$ cat config.mk
export PLATFORM = ihp-sg13g2
export DESIGN_NAME = pipe_ctrl
export DESIGN_NICKNAME = d
export VERILOG_FILES = /design/src/rtl/pipe_ctrl_pkg.sv /design/src/rtl/pipe_ctrl_hazard_detect.sv /design/src/rtl/pipe_ctrl.sv
export SDC_FILE = /design/constraint.sdc
export NUM_CORES = 1
export LEC_CHECK = 0
export ABC_AREA = 1
export BUFFER_PORTS_ARGS = -buffer_cell sg13g2_buf_2
export CAP_MARGIN = 25
export CORE_MARGIN = 35
export CORE_UTILIZATION = 53
export DETAILED_ROUTE_END_ITERATION = 12
export PLACE_DENSITY_LB_ADDON = 0.15
export SETUP_SLACK_MARGIN = 0.5
export SYNTH_ARGS = -nofsm -noshare
export SYNTH_HDL_FRONTEND = slang
export SYNTH_SLANG_ARGS = --single-unit
$ cat constraint.sdc
create_clock -name clk -period 3.8 [get_ports clk]
set_input_delay 0.19 -clock clk [delete_from_list [all_inputs] [get_ports clk]]
set_output_delay 0.19 -clock clk [all_outputs]
set_load 0.1 [all_outputs]
$ cat src/rtl/pipe_ctrl_pkg.sv
// Shared types and constants for the decode-stage hazard/flow controller.
package pipe_ctrl_pkg;

  typedef enum logic [1:0] {
    ST_RUN   = 2'd0,
    ST_DIV   = 2'd1,
    ST_FLUSH = 2'd2,
    ST_HALT  = 2'd3
  } state_e;

  localparam logic        HOLD_ENABLE  = 1'b1;
  localparam logic        HOLD_DISABLE = 1'b0;
  localparam logic        FLUSH_ENABLE = 1'b1;
  localparam logic [31:0] ZERO_WORD    = 32'h0;
  localparam logic [4:0]  ZERO_REG     = 5'h0;

  // Per-stage hold/flush bundle driven by the controller.
  typedef struct packed {
    logic hold_pc;
    logic hold_if_id;
    logic hold_id_ex;
    logic flush_if_id;
    logic flush_id_ex;
  } ctrl_t;

endpackage

$ cat src/rtl/pipe_ctrl_hazard_detect.sv
// Load-use hazard: the load in EX writes a register that ID is about to read.
module pipe_ctrl_hazard_detect
  import pipe_ctrl_pkg::*;
(
  input  logic       load,
  input  logic [4:0] rd,
  input  logic [4:0] rs1,
  input  logic [4:0] rs2,
  output logic       hazard
);

  // x0 is never a real dependency, so a zero destination never stalls.
  assign hazard = load && (rd != ZERO_REG) && ((rd == rs1) || (rd == rs2));

endmodule

$ cat src/rtl/pipe_ctrl.sv
// Hazard/flow controller around decode: redirect, load-use bubble, divider
// occupancy and external halt, plus a saturating stall-cycle counter.
module pipe_ctrl
  import pipe_ctrl_pkg::*;
#(
  parameter int unsigned FLUSH_CYCLES = 2,
  parameter int unsigned CNT_W        = 32
) (
  input  logic             clk,
  input  logic             rst,
  input  logic             ex_jump_flag_i,
  input  logic [31:0]      ex_jump_addr_i,
  input  logic [4:0]       id_reg1_addr_i,
  input  logic [4:0]       id_reg2_addr_i,
  input  logic             ex_load_i,
  input  logic [4:0]       ex_regw_addr_i,
  input  logic             ex_div_start_i,
  input  logic             div_ready_i,
  input  logic             bus_hold_i,
  output logic             hold_pc_o,
  output logic             hold_if_id_o,
  output logic             hold_id_ex_o,
  output logic             flush_if_id_o,
  output logic             flush_id_ex_o,
  output logic             jump_flag_o,
  output logic [31:0]      jump_addr_o,
  output logic [1:0]       state_o,
  output logic [CNT_W-1:0] stall_cnt_o
);

  localparam logic [1:0] FLUSH_LOAD = 2'(FLUSH_CYCLES - 1);

  state_e            state_q, state_d;
  logic [1:0]        flush_cnt_q, flush_cnt_d;
  logic [CNT_W-1:0]  stall_cnt_q;
  logic              load_use;
  ctrl_t             ctrl;
  logic              jump_flag;
  logic [31:0]       jump_addr;

  pipe_ctrl_hazard_detect u_hazard (
    .load   (ex_load_i),
    .rd     (ex_regw_addr_i),
    .rs1    (id_reg1_addr_i),
    .rs2    (id_reg2_addr_i),
    .hazard (load_use)
  );

  always_comb begin
    // NOTE: every signal gets a default first so no path leaves it unassigned (no latch).
    ctrl        = '0;
    jump_flag   = 1'b0;
    jump_addr   = ZERO_WORD;
    state_d     = state_q;
    flush_cnt_d = flush_cnt_q;

    unique case (state_q)
      ST_RUN: begin
        if (ex_jump_flag_i) begin
          jump_flag        = 1'b1;
          jump_addr        = ex_jump_addr_i;
          ctrl.flush_if_id = FLUSH_ENABLE;
          ctrl.flush_id_ex = FLUSH_ENABLE;
          if (FLUSH_CYCLES > 1) begin
            state_d     = ST_FLUSH;
            flush_cnt_d = FLUSH_LOAD;
          end
        end else if (ex_div_start_i || bus_hold_i) begin
          ctrl.hold_pc    = HOLD_ENABLE;
          ctrl.hold_if_id = HOLD_ENABLE;
          ctrl.hold_id_ex = HOLD_ENABLE;
          state_d         = ex_div_start_i ? ST_DIV : ST_HALT;
        end else if (load_use) begin
          // One bubble suffices: the load has left EX by the next cycle.
          ctrl.hold_pc     = HOLD_ENABLE;
          ctrl.hold_if_id  = HOLD_ENABLE;
          ctrl.flush_id_ex = FLUSH_ENABLE;
        end
      end

      ST_DIV: begin
        if (div_ready_i) begin
          state_d = ST_RUN;
        end else begin
          ctrl.hold_pc    = HOLD_ENABLE;
          ctrl.hold_if_id = HOLD_ENABLE;
          ctrl.hold_id_ex = HOLD_ENABLE;
        end
      end

      ST_FLUSH: begin
        ctrl.flush_if_id = FLUSH_ENABLE;
        if (ex_jump_flag_i) begin
          // Latest redirect wins and restarts the flush window.
          jump_flag        = 1'b1;
          jump_addr        = ex_jump_addr_i;
          ctrl.flush_id_ex = FLUSH_ENABLE;
          flush_cnt_d      = FLUSH_LOAD;
        end else if (flush_cnt_q <= 2'd1) begin
          flush_cnt_d = 2'd0;
          state_d     = ST_RUN;
        end else begin
          flush_cnt_d = flush_cnt_q - 2'd1;
        end
      end

      ST_HALT: begin
        if (bus_hold_i) begin
          ctrl.hold_pc    = HOLD_ENABLE;
          ctrl.hold_if_id = HOLD_ENABLE;
          ctrl.hold_id_ex = HOLD_ENABLE;
        end else begin
          state_d = ST_RUN;
        end
      end

      default: state_d = ST_RUN;
    endcase

    ctrl.hold_if_id = ctrl.hold_if_id & ~ctrl.flush_if_id;
    ctrl.hold_id_ex = ctrl.hold_id_ex & ~ctrl.flush_id_ex;

    // Nothing is requested of the pipeline while reset is applied.
    if (!rst) begin
      ctrl      = '0;
      jump_flag = 1'b0;
      jump_addr = ZERO_WORD;
    end
  end

  always_ff @(posedge clk) begin
    // NOTE: sequential state uses non-blocking assignments so all registers update together.
    if (!rst) begin
      state_q     <= ST_RUN;
      flush_cnt_q <= 2'd0;
      stall_cnt_q <= '0;
    end else begin
      state_q     <= state_d;
      flush_cnt_q <= flush_cnt_d;
      if (ctrl.hold_pc && (stall_cnt_q != '1)) begin
        stall_cnt_q <= stall_cnt_q + 1'b1;
      end
    end
  end

  assign hold_pc_o     = ctrl.hold_pc;
  assign hold_if_id_o  = ctrl.hold_if_id;
  assign hold_id_ex_o  = ctrl.hold_id_ex;
  assign flush_if_id_o = ctrl.flush_if_id;
  assign flush_id_ex_o = ctrl.flush_id_ex;
  assign jump_flag_o   = jump_flag;
  assign jump_addr_o   = jump_addr;
  assign state_o       = state_q;
  assign stall_cnt_o   = stall_cnt_q;

endmodule

==> results of run 1 <==
worst paths after layout:
path                                   endpoint  depth (start not counted)
worst max-delay path            stall_cnt_o[12]                         13
worst min-delay path             flush_cnt_q[1]                          2
worst max register to register  stall_cnt_o[12]                         13
worst min register to register   flush_cnt_q[1]                          2
layer usage:
| metal | part of all wire | vias to the layer above | global-route usage |
|---|---|---|---|
| Metal5 | 0.00067 | - | 0 |
| Metal2 | 0.59 | 1193 | 0.184 |
| Metal4 | 0.023 | 3 | 0 |
| Metal3 | 0.38 | 60 | 0.0950 |
| Metal1 | - | 1406 | - |
through the flow:
| stage | worst slack [ns] | total power, W | area (um2) | hold slack (ns) | std cells |
|---|---|---|---|---|---|
| final | 1.49 | 0.000890 | 5950 | 0.150 | 506 |
| after global routing | 1.25 | 0.000925 | 5950 | 0.134 | 506 |
| after CTS | 1.51 | 0.000897 | 5950 | 0.143 | 506 |
| after detailed placement | 1.54 | 0.000719 | 5800 | 0.266 | 493 |
| after global placement | 1.64 | 0.000716 | 5800 | 0.261 | 493 |
| after floorplan | 1.31 | 0.000673 | 4730 | 0.251 | 367 |
layout by cell type, fill, tap and decap left out, types with 9 or more instances in the layout:
master,Yosys,routed
tiehi,1,36
a21oi_1,24,24
nand2_2,14,14
buf_2,1,125
nand2_1,49,49
o21ai_1,12,12
a21oi_2,11,11
nand3_1,10,10
buf_1,7,15
xnor2_1,13,13
nor2_1,27,27
nor2b_1,37,37
dfrbpq_1,36,36
inv_1,43,47
buf_4,3,9
nand4_1,15,15
registers in the layout (all words and copies together), names as in the netlist:
signal,count
state_o,2
stall_cnt_o,32
flush_cnt_q,2
cells by family after synthesis:
logic type	synth area share
xor gates and xnor gates	0.0551
DFF	0.394
and+or+nand+nor	0.335
AOI/OAI and AO/OA	0.124
other	0.00162
buffers and inverters	0.0911
cell type report:
cell class                      instances  area, um2
Fill cell                             394       2020
Inverter                               43        234
Timing Repair Buffer                  140       1240
Multi-Input combinational cell        238       2300
Clock buffer                            9        131
Clock inverter                          4       21.8
Sequential cell                        36       1760
Tie cell                               36        261
power groups by stage:
stage	sequential, W	combinational, W	clock, W
3_5_place_dp	0.000527	0.000192	0
6_report	0.000521	0.000193	0.000177
3_3_place_gp	0.000526	0.000189	0
4_1_cts	0.000520	0.000193	0.000184
5_1_grt	0.000520	0.000205	0.000200
2_1_floorplan	0.000540	0.000133	0
worst reg2reg max path, stage delays in order (launching register included):
cell      delay (ns)
dfrbpq_1        0.25
nand2_1         0.15
inv_1           0.07
nand4_1         0.29
nor3_2          0.12
nand4_1         0.25
nor3_2          0.16
nand3_1         0.16
nor3_2          0.09
nor2b_1         0.14
buf_1           0.17
buf_1           0.18
a21oi_1         0.11
nor2_1          0.05
==> results_dict.tcl, run 1 <==
set metrics [dict create \
    avgViaCountPerCell 5.26 \
    routed_wirelength_um 13400 \
    final_hold_viol_count 0 \
    slew-limit-headroom 0.873 \
    coreArea_mm2 0.00797 \
    clock-root-buffer "buf_4" \
    tritoncts_num_sinks 36 \
    port_buffers 125 \
    endpoint_kind "register" \
    p_comb_frac 0.217 \
    postSynthCellCount 332 \
    synth_ff_type "dfrbpq_1" \
    tns_ns 0 \
    grt_start_max_net_pins 9 \
    num_tap_cells 0 \
    switching_share 0.262 \
    detailroute.wirelength.metal4_um 304 \
    ant_nets 0 \
    synth_top_cells_by_area "dfrbpq_1 39%, nand2_1 7.9%, nor2b_1 7.5%" \
    critPathTopFamily "simple AND/OR/NAND/NOR gates" \
    cts_buffers 9 \
    timing_worst_setup_path_type "reg2reg" \
    timing.critical_path.arrival_ns 2.42 \
    worst_ep_required_time_ns 3.91 \
    num_antenna_cells 0 \
    first_global_vias 2598 \
    hold_buffers 0 \
    routed_length_per_instance_um 26.5 \
    period_minus_slack_ns 2.31 \
    detail_route.drc_violations 0 \
    worstPathCellList "nand2_1 > inv_1 > nand4_1 > nor3_2 > nand4_1 > nor3_2 > nand3_1 > nor3_2 > nor2b_1 > buf_1 > buf_1 > a21oi_1 > nor2_1" \
    detailedRoute.firstPassIterationCount 4 \
    rsz0062_at_grt "no" \
    die_w_um 162 \
    metal3_length_um 5140 \
    clock.fmax_mhz 433 \
    path_buf_inv 3 \
    synth-seq-cells 36 \
    synth_cell_types 28 \
    ranking_of_synthesized_cells_by_instance_count "49 x nand2_1, 43 x inv_1, 37 x nor2b_1" \
    pin_count 126 \
    critical_path.max_fanout 8 \
    leakagePower_nw 155 \
    grt_use_total 0.0673 \
    post-dp-hpwl_um 11800 \
    final_nets 558 \
    worst_setup_hold_path_clk_slew_ns 0.04 \
    tightestPinTransition_ns 0.319 \
    clockBufferDepth 2 \
    antenna_found_initial 0 \
    power_share_of_the_clock_group 0.198 \
    syn-cell-area_mm2 0.00448 \
    internal_power_w 0.000657 \
    vias 2662 \
    crit-reg2reg-launch "stall_cnt_o[3]" \
    cap_viol_max_count 0 \
    cts_tree "built" \
    yosysTopAreaCell "dfrbpq_1" \
    critPathLaunchType "register" \
    hold_path.class "in2reg" \
    worst_setup_path_startpoint "stall_cnt_o[3]" \
    finalCoreUtilization 0.747 \
    yosys_synthesis_warning_count 1 \
    drt_iter0_markers 185 \
    timing.final.crit_share 0.608 \
    cts_max_level 3 \
    overflow 0 \
    vdd_ir_drop_max_mv 1.93 \
    synth_top_cell_area_share 0.394 \
    fp.dieArea_mm2 0.0262 \
    library_cell_with_the_highest_instance_count_after_synthesis "nand2_1" \
    drive_gt1_frac 0.328 \
    grt_pass1_wl_um 19300 \
    critPathSlowestCell "nand4_1" \
    power-per-cell-area_mw_per_mm2 150 \
    crit_path_frequent_cell "nor3_2" \
    syn_to_final_growth_pct 32.9 \
    clock-skew-final_ns 0.00669 \
    p_sw_w 0.000233 \
    drv_fanout 0 \
    reg2reg_slack_ns 1.49 \
    status "completed" \
    finalSetupViolCount 0 \
    gp_congestion 0.573 \
    core.rowCount 23 \
    metal2_length_um 7950 \
    synth.avg_cell_area_um2 13.5 \
    initial_utilization 0.562 \
    hp_start "ex_jump_flag_i" \
    postCtsSetupBuffers 0 \
    fp.dieH_um 162 \
    cpPeakStageDelay_ns 0.29 \
    post_cts_resize_count 0 \
    finalMaxSlewViolations 0 \
    power.sequential.fraction 0.585 \
    worst_skew_pair.late_latency_ns 0.22 \
    synth-seq-area-share 0.394 \
]
(Power assumes the default switching activity.)
==> run 2, diff against run 1 <==
--- a/config.mk
+++ b/config.mk
@@ -9,7 +9,7 @@
 export BUFFER_PORTS_ARGS = -buffer_cell sg13g2_buf_2
 export CAP_MARGIN = 25
 export CORE_MARGIN = 35
-export CORE_UTILIZATION = 53
+export CORE_UTILIZATION = 45
 export DETAILED_ROUTE_END_ITERATION = 12
 export PLACE_DENSITY_LB_ADDON = 0.15
 export SETUP_SLACK_MARGIN = 0.5
==> constraint.sdc (replaced) <==
create_clock -name clk -period 2 [get_ports clk]
set_input_delay 0.1 -clock clk [delete_from_list [all_inputs] [get_ports clk]]
set_output_delay 0.1 -clock clk [all_outputs]
set_load 0.1 [all_outputs]
==> results_dict.tcl, run 2 (synthesized netlist as in run 1, its figures left out) <==
set metrics [dict create \
    cts_max_level 3 \
    gp_congestion 0.509 \
    tightestPinTransition_ns 0.280 \
    grt_start_max_net_pins 9 \
    most_common_cell_after_layout_fill_and_taps_aside "buf_2" \
    finalCoreUtilization 0.739 \
    end_point_of_the_critical_path "stall_cnt_o[8]" \
    drt_iter0_markers 222 \
    critical_path.max_fanout 3 \
    die_w_um 170 \
    detail_route.drc_violations 0 \
    num_tap_cells 0 \
    timing.final.crit_share 0.929 \
    crit_path_frequent_cell "buf_1" \
    routed_length_per_instance_um 26.6 \
    worst_skew_pair.late_latency_ns 0.23 \
    totalPowerFinal_w 0.00181 \
    endpoint_kind "register" \
    core.rowCount 25 \
    leakagePower_nw 202 \
    finalMaxSlewViolations 0 \
    clock.fmax_mhz 538 \
    hold_path.class "in2reg" \
    postLayoutSetupSlackWorst_ns 0.141 \
    coreArea_mm2 0.00939 \
    drv_fanout 0 \
    power-per-cell-area_mw_per_mm2 261 \
    timing_worst_setup_path_type "reg2reg" \
    grt_use_total 0.0661 \
    timing.critical_path.arrival_ns 1.96 \
    num_antenna_cells 0 \
    cap_viol_max_count 0 \
    vdd_ir_drop_max_mv 4.44 \
    fp.dieH_um 170 \
    first_global_vias 2851 \
    ff2ff_path_depth 19 \
    critPathLaunchType "register" \
    initial_utilization 0.477 \
    worst_ep_required_time_ns 2.10 \
    ant_nets 0 \
    antenna_found_initial 0 \
    cts_tree "built" \
    dpl_worst_slack_ns 0.211 \
    reg2reg_slack_ns 0.14 \
    drive_gt1_frac 0.490 \
    worstPathCellList "nand3_1 > nor3_2 > buf_1 > buf_2 > buf_1 > buf_2 > buf_1 > buf_1 > buf_1 > buf_1 > buf_1 > buf_1 > buf_1 > buf_2 > buf_8 > nand2_1 > nor2_1 > nor2_1 > nor2_1" \
    detailedRoute.firstPassIterationCount 4 \
    cts_buffers 9 \
    final_nets 612 \
    crit-reg2reg-launch "stall_cnt_o[2]" \
    clockBufferDepth 2 \
    routed_wirelength_um 15000 \
    rsz0062_at_grt "yes" \
    grt_pass1_wl_um 20700 \
    period_minus_slack_ns 1.86 \
    largest_register_ffs 32 \
    avgViaCountPerCell 5.20 \
    finalSetupViolCount 0 \
    port_buffers 125 \
    clock-root-buffer "buf_4" \
    final_hold_viol_count 0 \
    tns_ns 0 \
    post-dp-hpwl_um 11500 \
    most-common-layout-cells "133 x buf_2, 50 x buf_1, 43 x inv_1, 36 x tiehi, 35 x nor2b_2" \
    overflow 0 \
    cpPeakStageDelay_ns 0.20 \
    worst_setup_hold_path_clk_slew_ns 0.05 \
    hold_buffers 0 \
    clock-skew-final_ns 0.0103 \
    finalHoldWorstSlack_ns 0.0497 \
    n_fill_cell 455 \
    critPathSlowestCell "dfrbpq_2" \
    r2r-end "stall_cnt_o[8]" \
    fp.dieArea_mm2 0.0288 \
    vias 2928 \
    tritoncts_num_sinks 36 \
    pin_count 126 \
    slew-limit-headroom 0.888 \
    worst_setup_path_startpoint "stall_cnt_o[2]" \
    syn_to_final_growth_pct 54.8 \
    status "completed" \
]
run 2: changes by cell type in the layout (fill, tap and decap cells not counted), sizes merged:
cell  delta
buf     +57
run 2: metrics by stage:
step                      std cells  instance area (um2)
after floorplan                 367                 4980
after global placement          501                 6060
after detailed placement        501                 6060
after CTS                       552                 6740
after global routing            563                 6930
final                           563                 6930
run 2: critical path: cells and delay by family, from the launching register on:
kind	cells	cell delay, ns
buffers and inverters	13	0.94
DFF	1	0.20
and+or+nand+nor	6	0.58
run 2: layer usage:
metal / vias to the layer above / routed length, um / global-route usage
Metal2: 1311 / 9370 / 0.192
Metal3: 94 / 5020 / 0.0842
Metal5: - / 0 / 0
Metal1: 1523 / - / -
Metal4: 0 / 601 / 0
run 2: how the worst min path moves through the flow:
stage | start | to | slack [ns] | cells past startpoint
5_1_grt | ex_jump_flag_i | flush_cnt_q[1] | 0.04 | 2
6_report | ex_jump_flag_i | flush_cnt_q[1] | 0.05 | 2
2_1_floorplan | ex_jump_flag_i | flush_cnt_q[1] | 0.18 | 1
3_3_place_gp | flush_cnt_q[1] | flush_cnt_q[1] | 0.27 | 2
4_1_cts | ex_jump_flag_i | flush_cnt_q[1] | 0.03 | 2
3_5_place_dp | flush_cnt_q[1] | flush_cnt_q[1] | 0.27 | 2
run 2: where the power goes:
group / total, W / switching (W) / internal (W)
clock: 0.000368 / 0.000180 / 0.000188
sequential: 0.000993 / 0.00000591 / 0.000987
combinational: 0.000452 / 0.000296 / 0.000156
run 2: cell type report:
type | count | area [um2] | area share
flip-flops and latches | 36 | 1790 | 0.257
tie cells | 36 | 261 | 0.0377
clock buffers | 12 | 152 | 0.0220
repair buffers | 194 | 1880 | 0.271
multi-input cells | 238 | 2590 | 0.373
inverters | 43 | 249 | 0.0358
clock inverters | 4 | 21.8 | 0.00314
run 2: repair_timing:
| action | in CTS | in global routing |
|---|---|---|
| endpoints found under the setup margin | 33 | 34 |
| cloned | 0 | 0 |
| pin swaps | 20 | 24 |
| setup buffers | 35 | 11 |
| gates resized for setup | 50 | 20 |
==> run 3, diff against run 2 <==
--- a/config.mk
+++ b/config.mk
@@ -9,7 +9,7 @@
 export BUFFER_PORTS_ARGS = -buffer_cell sg13g2_buf_2
 export CAP_MARGIN = 25
 export CORE_MARGIN = 35
-export CORE_UTILIZATION = 45
+export CORE_UTILIZATION = 53
 export DETAILED_ROUTE_END_ITERATION = 12
 export PLACE_DENSITY_LB_ADDON = 0.15
 export SETUP_SLACK_MARGIN = 0.5
==> constraint.sdc (replaced) <==
create_clock -name clk -period 2.25 [get_ports clk]
set_input_delay 0.1125 -clock clk [delete_from_list [all_inputs] [get_ports clk]]
set_output_delay 0.1125 -clock clk [all_outputs]
set_load 0.1 [all_outputs]
==> results_dict.tcl, run 3 (synthesized netlist as in run 1, its figures left out) <==
set metrics [dict create \
    status "completed" \
    worst_ep_required_time_ns 2.36 \
    syn_to_final_growth_pct 48.8 \
    cts_buffers 9 \
    drt_iter0_markers 272 \
    port_buffers 125 \
    min_delay_worst_endpoint "flush_cnt_q[1]" \
    power.sequential.fraction 0.557 \
    finalMaxSlewViolations 0 \
    routed_wirelength_um 15200 \
    first_global_vias 2781 \
    coreArea_mm2 0.00797 \
    clock.fmax_mhz 550 \
    postLayoutSetupSlackWorst_ns 0.432 \
    gp_congestion 0.580 \
    drv_fanout 0 \
    placed_cells_incl_taps 499 \
    internal_power_w 0.00116 \
    most_common_cell_after_layout_fill_and_taps_aside "buf_2" \
    metal2_length_um 8940 \
    finalHoldWorstSlack_ns 0.0622 \
    clock-skew-final_ns 0.00485 \
    vdd_ir_drop_max_mv 2.46 \
    hold_path.class "in2reg" \
    critical_path.max_fanout 5 \
    ff2ff_path_depth 13 \
    tritoncts_num_sinks 36 \
    avgViaCountPerCell 5.33 \
    worst_setup_hold_path_clk_slew_ns 0.04 \
    p_sw_w 0.000420 \
    p_comb_frac 0.244 \
    critPathLaunchType "register" \
    metal3_length_um 5340 \
    routed_length_per_instance_um 27.9 \
    pin_count 126 \
    hold-path-cell-count 2 \
    tns_ns 0 \
    core.rowCount 23 \
    antenna_found_initial 0 \
    grt_start_max_net_pins 9 \
    r2r-end "stall_cnt_o[29]" \
    detail_route.drc_violations 0 \
    timing.critical_path.arrival_ns 1.93 \
    final_hold_viol_count 0 \
    hp_start "ex_jump_flag_i" \
    power_share_of_the_clock_group 0.199 \
    cts_tree "built" \
    rsz0062_at_grt "yes" \
    power-per-cell-area_mw_per_mm2 237 \
    num_antenna_cells 0 \
    cap_viol_max_count 0 \
    reg2reg_slack_ns 0.43 \
    grt_use_total 0.0727 \
    drive_gt1_frac 0.486 \
    final_nets 593 \
    timing_worst_setup_path_type "reg2reg" \
    totalPowerFinal_w 0.00158 \
    clock-root-buffer "buf_4" \
    ant_nets 0 \
    largest_register_ffs 32 \
    n_fill_cell 334 \
    worst_skew_pair.late_latency_ns 0.22 \
    vias 2895 \
    initial_utilization 0.562 \
    tightestPinTransition_ns 0.297 \
    clockBufferDepth 2 \
    slew-limit-headroom 0.882 \
    layoutNonFillerInstCount 543 \
    die_w_um 162 \
    most-common-layout-cells "128 x buf_2, 42 x inv_1, 42 x buf_1, 36 x tiehi, 35 x nand2_2" \
    leakagePower_nw 129 \
    period_minus_slack_ns 1.82 \
    endpoint_kind "register" \
    fp.dieH_um 162 \
    detailedRoute.firstPassIterationCount 4 \
    cts_max_level 3 \
    post-dp-hpwl_um 12200 \
    switching_share 0.265 \
    overflow 0 \
    num_tap_cells 0 \
    timing.final.crit_share 0.808 \
    finalSetupViolCount 0 \
    worst_setup_path_startpoint "stall_cnt_o[0]" \
    dpl_worst_slack_ns 0.263 \
    crit-reg2reg-launch "stall_cnt_o[0]" \
    grt_pass1_wl_um 20900 \
    fp.dieArea_mm2 0.0262 \
    detailroute.wirelength.metal4_um 854 \
]
-- run 3: cell count changes in the layout (fill, tap and decap cells not counted), sizes merged --
cell  delta
buf     -20
-- run 3: cell type report --
class,instances,area (um2),area share
multi-input combinational,238,2580,0.387
sequential,36,1790,0.268
timing repair buffer,175,1630,0.244
tie,36,261,0.0392
inverter,43,243,0.0365
clock buffer,11,145,0.0218
clock inverter,4,21.8,0.00327
-- run 3: power groups by stage --
| stage | Combinational, W | Sequential [W] | Clock (W) |
|---|---|---|---|
| global placement | 0.000341 | 0.000892 | 0 |
| detailed placement | 0.000346 | 0.000893 | 0 |
| floorplan | 0.000242 | 0.000916 | 0 |
| CTS | 0.000358 | 0.000882 | 0.000323 |
| global route | 0.000405 | 0.000881 | 0.000355 |
| finish | 0.000386 | 0.000882 | 0.000315 |
-- run 3: how the worst max path moves through the flow --
stage,endpoint,slack (ns),depth (start not counted)
finish,stall_cnt_o[29],0.43,13
global placement,stall_cnt_o[2],0.34,13
detailed placement,stall_cnt_o[7],0.26,13
global route,stall_cnt_o[30],0.32,12
CTS,stall_cnt_o[12],0.48,13
floorplan,stall_cnt_o[16],0.37,12
-- run 3: what timing repair did --
action | 4_1_cts | 5_1_grt
setup buffers | 12 | 17
endpoints found under the setup margin | 30 | 32
gates resized for setup | 14 | 44
hold buffers | 0 | 0
pin swaps | 8 | 14
-- run 3: layer usage --
metal	vias to the layer above	part of all wire	track usage
Metal3	99	0.35	0.0930
Metal1	1479	-	-
Metal4	3	0.056	0.00555
Metal2	1314	0.59	0.205
Metal5	-	0.0018	0
-- run 3: stage by stage --
step / util / cell area [um2]
after floorplan: - / 4910
after global placement: 0.754 / 6010
after detailed placement: 0.754 / 6010
after CTS: 0.793 / 6320
after global routing: 0.837 / 6670
final: 0.837 / 6670
-- run 3: worst max-delay path: stages, from the launching register on --
cell      delay, ns
dfrbpq_2       0.21
nand2_2        0.07
nor2b_2        0.06
nand4_1        0.18
nor3_2         0.13
nand4_1        0.20
nor3_2         0.13
nand3_1        0.14
buf_1          0.10
buf_1          0.07
nor2_2         0.09
nand4_1        0.19
nand2_1        0.08
nor2_1         0.05
